$ cat src/rtl/usb_crc_engine.sv
// Parametrised serial CRC generator/checker for USB tokens (CRC5) and data (CRC16).
// Optional length check via `USB_CRC_LENCHK_EN` (adds bit_count/len_err ports).
module usb_crc_engine #(
   parameter int               WIDTH    = 16,
   parameter logic [WIDTH-1:0] POLY     = 16'h8005,
   parameter logic [WIDTH-1:0] SEED     = '1,
   parameter logic [WIDTH-1:0] RESIDUAL = 16'h800D,
   parameter int               CNT_W    = 11
) (
   input  logic             clk,
   input  logic             rst,
   input  logic             start,
   input  logic             mode_chk,
   input  logic             bit_valid,
   input  logic             bit_in,
   input  logic             bit_last,
   input  logic             out_en,
   output logic             crc_out,
   output logic             crc_out_valid,
   output logic [WIDTH-1:0] crc_val,
   output logic             busy,
   output logic             done,
   output logic             crc_ok,
   output logic             crc_err
`ifdef USB_CRC_LENCHK_EN
   ,
   output logic [CNT_W-1:0] bit_count,
   output logic             len_err
`endif
);

   localparam int IW = $clog2(WIDTH + 1);

   typedef enum logic [1:0] {S_IDLE, S_ACCUM, S_EMIT, S_DONE} state_t;

   state_t           state, state_nxt;
   logic [WIDTH-1:0] crc_reg, reg_upd, reg_end, emit_sr;
   logic [IW-1:0]    emit_idx;
   logic             mode_q;
   logic             accum_end, emit_last, ok_nxt;

   assign reg_upd   = {crc_reg[WIDTH-2:0], 1'b0} ^ ((crc_reg[WIDTH-1] ^ bit_in) ? POLY : '0);
   // bit_last without bit_valid closes the packet on the current register
   assign reg_end   = bit_valid ? reg_upd : crc_reg;
   assign accum_end = (state == S_ACCUM) && bit_last && !start;
   assign emit_last = (state == S_EMIT) && out_en && (emit_idx == IW'(WIDTH - 1));

`ifdef USB_CRC_LENCHK_EN
   logic [CNT_W-1:0] cnt_end;
   logic             len_nxt;

   assign cnt_end = (bit_valid && (bit_count != '1)) ? bit_count + 1'b1 : bit_count;
   assign len_nxt = (32'(cnt_end) < WIDTH);
   assign ok_nxt  = (reg_end == RESIDUAL) && !len_nxt;

   always_ff @(posedge clk or posedge rst) begin
      if (rst) begin
         bit_count <= '0;
         len_err   <= 1'b0;
      end else if (start) begin
         bit_count <= '0;
         len_err   <= 1'b0;
      end else if (state == S_ACCUM) begin
         bit_count <= cnt_end;
         if (bit_last && mode_q)
            len_err <= len_nxt;
      end
   end
`else
   assign ok_nxt = (reg_end == RESIDUAL);
`endif

   always_ff @(posedge clk or posedge rst) begin
      if (rst)
         state <= S_IDLE;
      else
         state <= state_nxt;
   end

   always_comb begin
      state_nxt = state;
      case (state)
         S_IDLE:  state_nxt = S_IDLE;
         S_ACCUM: if (accum_end) state_nxt = mode_q ? S_DONE : S_EMIT;
         S_EMIT:  if (emit_last) state_nxt = S_DONE;
         S_DONE:  state_nxt = S_IDLE;
         default: state_nxt = S_IDLE;
      endcase
      // start aborts whatever is in flight, including a pending bit
      if (start)
         state_nxt = S_ACCUM;
   end

   always_ff @(posedge clk or posedge rst) begin
      if (rst) begin
         crc_reg  <= SEED;
         crc_val  <= '0;
         emit_sr  <= '0;
         emit_idx <= '0;
         mode_q   <= 1'b0;
         crc_ok   <= 1'b0;
         crc_err  <= 1'b0;
      end else if (start) begin
         crc_reg  <= SEED;
         mode_q   <= mode_chk;
         emit_idx <= '0;
         crc_ok   <= 1'b0;
         crc_err  <= 1'b0;
      end else begin
         case (state)
            S_ACCUM: begin
               if (bit_valid)
                  crc_reg <= reg_upd;
               if (bit_last) begin
                  crc_val  <= ~reg_end;
                  emit_sr  <= ~reg_end;
                  emit_idx <= '0;
                  if (mode_q) begin
                     crc_ok  <= ok_nxt;
                     crc_err <= !ok_nxt;
                  end
               end
            end
            S_EMIT: begin
               if (out_en) begin
                  emit_sr  <= {emit_sr[WIDTH-2:0], 1'b0};
                  emit_idx <= emit_idx + 1'b1;
               end
            end
            default: ;
         endcase
      end
   end

   assign crc_out       = (state == S_EMIT) && emit_sr[WIDTH-1];
   assign crc_out_valid = (state == S_EMIT) && out_en;
   assign busy          = (state != S_IDLE);
   assign done          = (state == S_DONE);

endmodule

$ cat config.mk
export PLATFORM = ihp-sg13g2
export DESIGN_NAME = usb_crc_engine
export DESIGN_NICKNAME = d
export VERILOG_FILES = /design/src/rtl/usb_crc_engine.sv
export SDC_FILE = /design/constraint.sdc
export NUM_CORES = 1
export LEC_CHECK = 0
export ABC_AREA = 1
export BUFFER_PORTS_ARGS = -buffer_cell sg13g2_buf_2
export CORE_MARGIN = 17
export CORE_UTILIZATION = 52
export DETAILED_ROUTE_END_ITERATION = 10
export PLACE_DENSITY = 0.77
export SLEW_MARGIN = 15
export SYNTH_ARGS = -nofsm -noshare
export SYNTH_HDL_FRONTEND = slang
export SYNTH_SLANG_ARGS = --single-unit
$ cat constraint.sdc
create_clock -name clk -period 1.4 [get_ports clk]
set_clock_uncertainty 0.05 [all_clocks]
set_input_delay 0.07 -clock clk [delete_from_list [all_inputs] [get_ports clk]]
set_output_delay 0.07 -clock clk [all_outputs]
set_load 0.02 [all_outputs]
* Yosys cells after proc, flatten, opt, wreduce, memory -nomap -nowiden *
Index checks and enable logic that the tools add are counted.

storage, ports and cells
  input bits = 8
  output and inout port bits = 22
  word-level logic and storage cells = 68
  flip-flop bits (word level) = 58

cells by class
  $add $sub $neg = 1
  reduce and logical (&&, ||, !) cells = 20
  bitwise logic cells = 4
  equality and inequality tests = 11
  mux-type cells = 24

operators with widths
  cell                    count
  $mux W16                6
  $pmux W16 S2            1
  $eq A16 B16 Y1 const B  1
  $not A16 Y16            1
  $xor A16 B16 Y16        1
  $mux W5                 3
  $ne A3 B3 Y1 const B    4
  $pmux W5 S2             1
  $reduce_bool A2 Y1      5
  $mux W1                 9
  $reduce_and A3 Y1       3
  $mux W2                 3
  $pmux W2 S3             1
  $add A5 B1 Y5 const B   1
  $eq A5 B4 Y1 const B    1
  $logic_and A1 B1 Y1     5
  $eq A2 B2 Y1 const B    2
  $ne A2 B2 Y1 const B    2
  $reduce_and A4 Y1       1
  $reduce_bool A3 Y1      1
  $eq A2 B1 Y1 const B    1
  $logic_not A1 Y1        2
  $logic_not A2 Y1        1
  $reduce_and A2 Y1       1
  3 further kinds         3

* Longest topological paths before layout *
Gate-level depths: netlist of the first run.

  depth in word-level cells = 10
  depth in mapped cells = 10
  depth with buffers taken out = 10

* Worst setup path before layout of the first run *
Ideal clock, no wire load.

  kind = reg-to-reg
  start point = register state[0]
  end point = register emit_sr[15]
  period minus slack after synthesis = 988 ps
  stages on the path, launching flop included = 10
  arrival = 812 ps
  path slack = 412 ps
  library setup time = 126 ps
  required time = 1224 ps
  buffers on the path = 2
  path through = dfrbpq_1 -> inv_1 -> nor3_2 -> nand2_2 -> nand2_2 -> o21ai_1 -> buf_2 -> buf_4 -> a21oi_1 -> a22oi_1

between the ends
  word-level cells in the longest chain between the ends = 3
  elaborated cells between the ends (all ways) = 7
  those cells by class = 4 x eq/ne; 1 x mux; 2 x reduce/logical

RTL lines
  item                                                                 RTL line  RTL
  start: declaration                                                   36        state_t state, state_nxt;
  start signal: assignment                                             77        state <= state_nxt;
  $eq A2 B2 Y1 or $eq A2 B1 Y1 (tied branches)                         110       case (state)
  $ne A2 B2 Y1 (no source line) or $reduce_bool A2 Y1 (tied branches)  -
  $reduce_and A4 Y1 (no source line)                                   -
  end signal: assignment                                               116       emit_sr <= ~reg_end;
  end signal: assignment                                               126       emit_sr <= {emit_sr[WIDTH-2:0], 1'b0};
  end: declaration                                                     37        logic [WIDTH-1:0] crc_reg, reg_upd, reg_end, emit_sr;

Several ways; a longest one is shown, not always the timed one.
A chain may end at the register's enable or synchronous reset.

* Worst setup path after layout of the first run *
  start point = register state[1]
  end point = register emit_sr[8]

Same word-level chain as after synthesis.

==> flow_metrics.py, run 1 <==
metrics = {
    "outcome": {
        "status": "finished with violations",
        "violations": "max-fanout violations",
    },
    "cts": {
        "cts_setup_buffers": 0,
        "h-tree-depth": 4,
        "clock_latency_ns": 0.33,
        "root_buffer": "buf_4",
        "cts_sinks": 58,
        "clockBufferDepth": 2,
        "path_clk_slew_ns": 0.03,
        "cts_tree": "built",
        "numCtsBuffers": 17,
    },
    "route": {
        "wl_metal2_um": 4930,
        "drc": 0,
        "metal4WireLength_um": 395,
        "vias_per_cell": 5.85,
        "wl_um": 9360,
        "first_pass_iters": 5,
        "drt_iter0_markers": 114,
        "num_vias": 2410,
        "ant_nets": 0,
        "routed.top_layer": "Metal5",
        "dr_wl_metal3_um": 4020,
        "wl_per_cell_um": 22.7,
    },
    "timing": {
        "finalSetupTns_ns": 0,
        "hold_ws_ns": 0.0132,
        "finalCritPeriodShare_pct": 92.2,
        "slew_headroom_pct": 87.0,
        "worst_pin_slew_ns": 0.326,
        "period_needed_ns": 1.29,
        "rsz0062_at_grt": "false",
        "finalHoldViolations": 0,
        "setup_violations": 0,
        "timing.final.max_slew_violations": 0,
        "max_freq_mhz": 775,
        "drv_fanout": 1,
    },
    "critical_path": {
        "cp_slowest_cell": "dfrbpq_1",
        "r2r-end": "emit_sr[8]",
        "cp_max_fo": 8,
        "r2r_slack_ns": 0.11,
        "cp.arrival_ns": 1.44,
        "timing.critical_path.buf_inv": 4,
        "cp_top_family": "buffers and inverters",
        "startpoint_type": "flop",
        "crit_chain": "inv_1 > nor2_2 > inv_2 > o21ai_1 > buf_2 > buf_2 > nand2_1 > o21ai_1",
        "end_kind": "flop",
        "criticalPathCategory": "flop to flop",
        "cpPeakStageDelay_ns": 0.22,
        "cp_data_required_time_ns": 1.55,
        "reg2regPathDepth": 8,
        "crit-reg2reg-launch": "state[1]",
    },
    "layout": {
        "num-fill-cells": 469,
        "num_antenna_cells": 0,
        "seq_area_um2": 2840,
        "final_cell_mix": "nand2_1, o21ai_1, dfrbpq_1",
        "syn_to_final_growth_pct": 19.4,
        "num-nets-final": 416,
        "final_common_cell": "nand2_1",
        "stdcell_area_um2": 6060,
        "layout-drive-gt1-share_pct": 15.0,
        "utilization_pct": 65.2,
        "multi_input_area_um2": 1890,
    },
    "synthesis": {
        "synth_area_um2": 5070,
        "syn_nets": 331,
        "synth_top_area_share_pct": 56.0,
        "synth_warnings": 1,
        "synth_area_leaders": "dfrbpq_1, nand2_1, o21ai_1",
        "avgSynthCellArea_um2": 15.7,
        "seq_area_frac_synth_pct": 56.0,
        "synthesis.instances": 323,
        "ys_seq_elements": 58,
        "synth_largest_area_cell": "dfrbpq_1",
        "synth_cell_types": 22,
    },
    "hold_path": {
        "hp-class": "primary input to async pin",
    },
    "power_and_ir_drop": {
        "p_leak_nw": 238,
        "p_total_mw": 4.71,
        "vdd_drop_max_v": 0.00987,
        "p_per_area_nw_per_um2": 778,
    },
    "placement": {
        "place_congestion": 0.464,
        "placed_cell_area_um2": 5540,
        "dp_hpwl_um": 7030,
        "io_buffer_count": 29,
    },
    "die": {
        "taps": 0,
        "num_io_pins": 30,
        "rows": 25,
        "die_x_um": 133,
        "core_area_um2": 9300,
        "die-area_um2": 17600,
        "start_util_pct": 54.6,
        "die_h_um": 133,
    },
    "global_routing": {
        "first_global_vias": 2440,
        "grt_pass1_wl_um": 15000,
        "antenna_found_initial": 0,
        "grt_max_degree": 17,
        "grt_overflow_total": 0,
        "grt_usage_pct": 7.80,
    },
    "run": {
        "maxCapViolations": 0,
    },
}
## layout make-up
type | count | area share, %
Sequential cell | 58 | 46.9
Multi-Input combinational cell | 216 | 31.2
Timing Repair Buffer | 79 | 11.6
Clock buffer | 17 | 6.47
Inverter | 36 | 3.29
Clock inverter | 6 | 0.539
## through the flow
stage               std cells  setup slack, ns
finish                    412            0.109
global route              412          0.00888
CTS                       412           0.0376
detailed placement        383           0.0618
global placement          383            0.192
floorplan                 323           0.0551
## cell usage after synthesis (all sizes together)
cell	n
buf	13
nor2	24
nand4	2
mux2	9
a21oi	21
a22oi	3
xnor2	1
o21ai	58
inv	36
nor2b	9
and2	1
nand2b	2
dfrbpq	58
nor3	1
nand3	5
nand3b	1
nand2	79
## metal layers
metal	vias up	GRT usage, %
Metal5	-	0
Metal4	2	0
Metal3	67	12.2
Metal2	1072	19.9
Metal1	1269	-
## what timing repair did
item	CTS	global route
endpoints found under the hold margin	5	0
resized for setup	0	2
setup endpoints to repair	0	9
hold buffers	6	0
## power by group
group	switching, mW	internal, mW	total, mW
sequential	0.0853	2.62	2.71
combinational	0.401	0.254	0.655
clock	0.481	0.872	1.35
## cells by family after synthesis
logic type	share of synthesized area, %
AO/OA/AOI/OAI	14.8
buffers and inverters	6.69
flip-flops	56.0
multiplexers	3.22
AND/OR/NAND/NOR	19.1
XOR/XNOR	0.286
## worst max path at each step
stage / from / endpoint / cells after the start
2_1_floorplan: rst / crc_err / 1
4_1_cts: state[1] / emit_sr[8] / 8
3_5_place_dp: state[1] / emit_sr[8] / 8
6_report: state[1] / emit_sr[8] / 8
5_1_grt: state[1] / emit_sr[5] / 8
3_3_place_gp: state[1] / emit_sr[5] / 8
(Power assumes the default switching activity.)
==> run 2, diff against run 1 <==
CORE_ASPECT_RATIO = 0.5   (was not set)
CORE_UTILIZATION = 54   (was 52)
CTS_BUF_LIST = sg13g2_buf_8   (was not set)
PLACE_DENSITY = 0.79   (was 0.77)
==> flow_metrics.py, run 2 (synthesized netlist as in run 1, its figures left out) <==
metrics = {
    "outcome": {
        "status": "finished with violations",
        "violations": "max-fanout violations",
    },
    "cts": {
        "cts_tree": "built",
        "path_clk_slew_ns": 0.03,
        "numCtsBuffers": 17,
        "h-tree-depth": 4,
        "root_buffer": "buf_8",
        "clock_latency_ns": 0.22,
        "clockBufferDepth": 2,
        "cts_sinks": 58,
    },
    "layout": {
        "layout-drive-gt1-share_pct": 15.0,
        "multi_input_area_um2": 1890,
        "utilization_pct": 68.6,
        "stdcell_area_um2": 6030,
        "num-nets-final": 410,
        "final_common_cell": "nand2_1",
        "syn_to_final_growth_pct": 18.8,
        "num-fill-cells": 414,
        "seq_area_um2": 2840,
        "final_cell_mix": "nand2_1, o21ai_1, dfrbpq_1",
        "num_antenna_cells": 0,
    },
    "placement": {
        "place_congestion": 0.461,
        "dp_hpwl_um": 6850,
        "io_buffer_count": 29,
        "placed_cell_area_um2": 5510,
    },
    "timing": {
        "finalHoldViolations": 0,
        "finalSetupTns_ns": 0,
        "setup_violations": 0,
        "finalCritPeriodShare_pct": 91.7,
        "worst_pin_slew_ns": 0.277,
        "slew_headroom_pct": 88.9,
        "max_freq_mhz": 779,
        "period_needed_ns": 1.28,
        "hold_ws_ns": 0.0945,
        "timing.final.max_slew_violations": 0,
        "drv_fanout": 1,
    },
    "critical_path": {
        "crit-reg2reg-launch": "state[1]",
        "criticalPathCategory": "flop to flop",
        "crit_chain": "inv_1 > nor2_2 > inv_2 > buf_2 > buf_1 > buf_1 > nor2b_1 > a21oi_1 > o21ai_1",
        "cp_max_fo": 8,
        "crit_path_frequent_cell": "buf_1",
        "cp_slowest_cell": "dfrbpq_1",
        "r2r_slack_ns": 0.12,
        "r2r-end": "emit_sr[6]",
        "cp_data_required_time_ns": 1.44,
        "cpPeakStageDelay_ns": 0.21,
        "reg2regPathDepth": 9,
        "cp.arrival_ns": 1.33,
        "end_kind": "flop",
        "startpoint_type": "flop",
    },
    "route": {
        "vias_per_cell": 5.79,
        "first_pass_iters": 4,
        "drc": 0,
        "ant_nets": 0,
        "num_vias": 2351,
        "wl_per_cell_um": 22.4,
        "drt_iter0_markers": 157,
        "wl_um": 9110,
    },
    "run": {
        "maxCapViolations": 0,
    },
    "global_routing": {
        "grt_max_degree": 17,
        "antenna_found_initial": 0,
        "grt_usage_pct": 7.67,
        "first_global_vias": 2407,
        "grt_overflow_total": 0,
        "grt_pass1_wl_um": 15000,
    },
    "die": {
        "die_h_um": 103,
        "taps": 0,
        "die-area_um2": 17500,
        "core_area_um2": 8790,
        "num_io_pins": 30,
        "die_x_um": 171,
        "rows": 17,
        "start_util_pct": 57.7,
    },
    "power_and_ir_drop": {
        "p_per_area_nw_per_um2": 784,
        "p_total_mw": 4.73,
        "vdd_drop_max_v": 0.00548,
        "p_leak_nw": 214,
    },
    "hold_path": {
        "holdPathEnd": "state[1]",
        "holdPathStages": 4,
        "hp-class": "primary input to flop",
        "hp-start": "start",
    },
}
## run 2: changes by cell type in the layout (fill, tap and decap cells not counted)
cell	before	now
buf_4	2	0
buf_1	35	32
buf_2	37	35
dlygate4sd3_1	6	4
buf_8	16	19
## run 2: timing repair
item | CTS | global route
hold buffers | 4 | 0
resized for setup | 0 | 1
setup buffers | 2 | 0
endpoints found under the setup margin | 1 | 4
pin swaps | 1 | 0
endpoints found under the hold margin | 3 | 0
## run 2: area by class of cell
type	instances	share of cell area, %
clock buffers	17	6.65
clock inverters	6	0.542
inverters	36	3.31
multi-input cells	216	31.4
flip-flops and latches	58	47.1
repair buffers	73	11.0
## run 2: critical path, delay by kind of cell, from the launching register on
kind / cells / cell delay [ns]
compound gates: 2 / 0.14
buf+inv: 5 / 0.56
simple gates: 2 / 0.20
flops: 1 / 0.21
## run 2: where the power goes
group / internal (mW) / switching [mW]
Combinational: 0.248 / 0.396
Sequential: 2.62 / 0.0907
Clock: 0.893 / 0.477
Total: 3.76 / 0.964
## run 2: per-layer routing
layer   routed length (um)  track usage [%]  up-vias  share of wire, %
Metal5                   0                0        -                 0
Metal1                   -                -     1251                 -
Metal2                4610             18.0     1065                51
Metal3                4320             13.2       35                47
Metal4                 186                0        0               2.0
## run 2: how the worst max path moves through the flow
stage / startpoint / to / slack (ns) / cells past startpoint
after floorplan: rst / crc_err / 0.06 / 1
after global routing: state[1] / emit_sr[6] / -0.004 / 9
final: state[1] / emit_sr[6] / 0.12 / 9
after CTS: state[1] / emit_sr[6] / 0.09 / 9
after global placement: state[1] / emit_sr[5] / 0.12 / 7
after detailed placement: state[1] / emit_sr[7] / 0.004 / 7
## run 2: through the flow
step	std cells	worst slack [ns]
finish	406	0.116
global route	406	-0.00421
CTS	406	0.0877
detailed placement	377	0.00415
global placement	377	0.124
floorplan	323	0.0551
==> run 3, diff against run 2 <==
CORE_MARGIN = 20   (was 17)
CORE_UTILIZATION = 64   (was 54)
CTS_BUF_LIST = sg13g2_buf_4   (was sg13g2_buf_8)
PLACE_DENSITY = 0.89   (was 0.79)
clock period = 1.7 ns   (was 1.4 ns; I/O delays follow)
==> flow_metrics.py, run 3 (synthesized netlist as in run 1, its figures left out) <==
metrics = {
    "route": {
        "num_vias": 2434,
        "drt_iter0_markers": 173,
        "wl_per_cell_um": 23.5,
        "drc": 0,
        "dr_wl_metal3_um": 4330,
        "vias_per_cell": 6.12,
        "routed.top_layer": "Metal5",
        "first_pass_iters": 4,
        "metal4WireLength_um": 547,
        "ant_nets": 0,
        "wl_um": 9360,
        "wl_metal2_um": 4460,
    },
    "die": {
        "core_area_um2": 7130,
        "num_io_pins": 30,
        "die_x_um": 166,
        "start_util_pct": 71.2,
        "die-area_um2": 17100,
        "rows": 15,
        "taps": 0,
        "die_h_um": 103,
    },
    "placement": {
        "dp_hpwl_um": 7070,
        "placed_cell_area_um2": 5430,
        "io_buffer_count": 29,
        "dp_cells": 371,
        "dp_slack_ns": 0.390,
        "place_congestion": 0.500,
    },
    "layout": {
        "layout-drive-gt1-share_pct": 13.8,
        "num-nets-final": 402,
        "stdcell_area_um2": 5780,
        "final_cell_mix": "nand2_1, o21ai_1, dfrbpq_1",
        "syn_to_final_growth_pct": 13.9,
        "finalNonFillerCells": 398,
        "final_common_cell": "nand2_1",
        "num_antenna_cells": 0,
    },
    "critical_path": {
        "crit-reg2reg-launch": "state[1]",
        "reg2regPathDepth": 8,
        "r2r-end": "emit_sr[6]",
        "cpPeakStageDelay_ns": 0.22,
        "cp_slowest_cell": "dfrbpq_1",
        "crit_chain": "inv_1 > nor2_2 > inv_1 > o21ai_1 > buf_2 > buf_2 > nand2_1 > o21ai_1",
        "startpoint_type": "flop",
        "end_kind": "flop",
        "r2r_slack_ns": 0.29,
        "cp_data_required_time_ns": 1.78,
        "cp.arrival_ns": 1.49,
        "criticalPathCategory": "flop to flop",
        "cp_max_fo": 8,
    },
    "global_routing": {
        "grt_max_degree": 17,
        "antenna_found_initial": 0,
        "first_global_vias": 2426,
        "grt_pass1_wl_um": 15100,
        "grt_overflow_total": 0,
        "grt_usage_pct": 7.78,
    },
    "hold_path": {
        "hp-start": "start",
        "holdPathEnd": "crc_reg[14]",
        "holdPathStages": 4,
        "hp-class": "primary input to flop",
    },
    "outcome": {
        "violations": "max-fanout violations",
        "status": "finished with violations",
    },
    "timing": {
        "period_needed_ns": 1.41,
        "max_freq_mhz": 712,
        "slew_headroom_pct": 88.8,
        "worst_pin_slew_ns": 0.282,
        "rsz0062_at_grt": "false",
        "finalSetupTns_ns": 0,
        "finalCritPeriodShare_pct": 82.7,
        "worst_slack_ns": 0.295,
        "setup_violations": 0,
        "finalHoldViolations": 0,
        "timing.final.max_slew_violations": 0,
        "drv_fanout": 1,
    },
    "power_and_ir_drop": {
        "p_per_area_nw_per_um2": 597,
        "clkPwrFrac_pct": 20.1,
        "vdd_drop_max_v": 0.00804,
        "p_sw_uw": 728,
        "p_leak_nw": 122,
        "seq_power_share_pct": 64.7,
        "intPower_mw": 2.72,
        "p_total_mw": 3.45,
        "p_sw_share_pct": 21.1,
        "p_comb_share_pct": 15.2,
    },
    "cts": {
        "clockBufferDepth": 2,
        "cts_resized": 0,
        "numCtsBuffers": 17,
        "h-tree-depth": 4,
        "root_buffer": "buf_4",
        "cts_tree": "built",
        "clock_latency_ns": 0.27,
        "path_clk_slew_ns": 0.04,
        "cts_sinks": 58,
        "cts_setup_buffers": 0,
    },
    "run": {
        "maxCapViolations": 0,
    },
}
## run 3: cell types whose count changed in the layout (fill, tap and decap cells not counted)
cell	delta
buf_1	-3
buf_8	-19
inv_1	+1
buf_4	+17
buf_2	-3
inv_2	-1
## run 3: worst max-delay path by stage
stage,startpoint,end,cells after the start
6_report,state[1],emit_sr[6],8
5_1_grt,state[1],emit_sr[6],8
4_1_cts,state[1],emit_sr[6],8
3_5_place_dp,bit_valid,crc_err,10
3_3_place_gp,bit_valid,crc_err,10
2_1_floorplan,rst,crc_err,1
## run 3: critical path, delay by kind of cell, from the launching register on
family | cells | cell delay (ns)
buf+inv | 4 | 0.53
compound gates | 2 | 0.27
flops | 1 | 0.22
simple gates | 2 | 0.19
## run 3: layout make-up
| cell class | instances | area (um^2) |
|---|---|---|
| clock buffers | 17 | 247 |
| clock inverters | 6 | 32.7 |
| fillers | 277 | 1350 |
| inverters | 36 | 198 |
| multi-input cells | 216 | 1890 |
| flip-flops and latches | 58 | 2840 |
| repair buffers | 65 | 566 |
## run 3: power groups by stage
stage / registers (mW) / clock network [mW] / logic (mW)
floorplan: 2.27 / 0 / 0.303
global placement: 2.24 / 0 / 0.490
detailed placement: 2.25 / 0 / 0.509
CTS: 2.23 / 0.704 / 0.522
global route: 2.24 / 0.760 / 0.581
finish: 2.23 / 0.694 / 0.525
## run 3: stage by stage
| stage | utilization, % | hold slack (ns) |
|---|---|---|
| after floorplan | - | 0.114 |
| after global routing | 81.0 | 0.0565 |
| after detailed placement | 76.2 | 0.215 |
| after global placement | 76.2 | 0.209 |
| final | 81.0 | 0.0604 |
| after CTS | 81.0 | 0.0475 |
## run 3: what timing repair did
item                       in CTS  in global routing
setup endpoints to repair       0                  0
hold buffers                    4                  0
hold endpoints to repair        4                  0
## run 3: layer usage
layer / track usage [%] / up-vias
Metal4: 0.161 / 3
Metal5: 0 / -
Metal3: 13.1 / 106
Metal1: - / 1232
Metal2: 18.6 / 1093
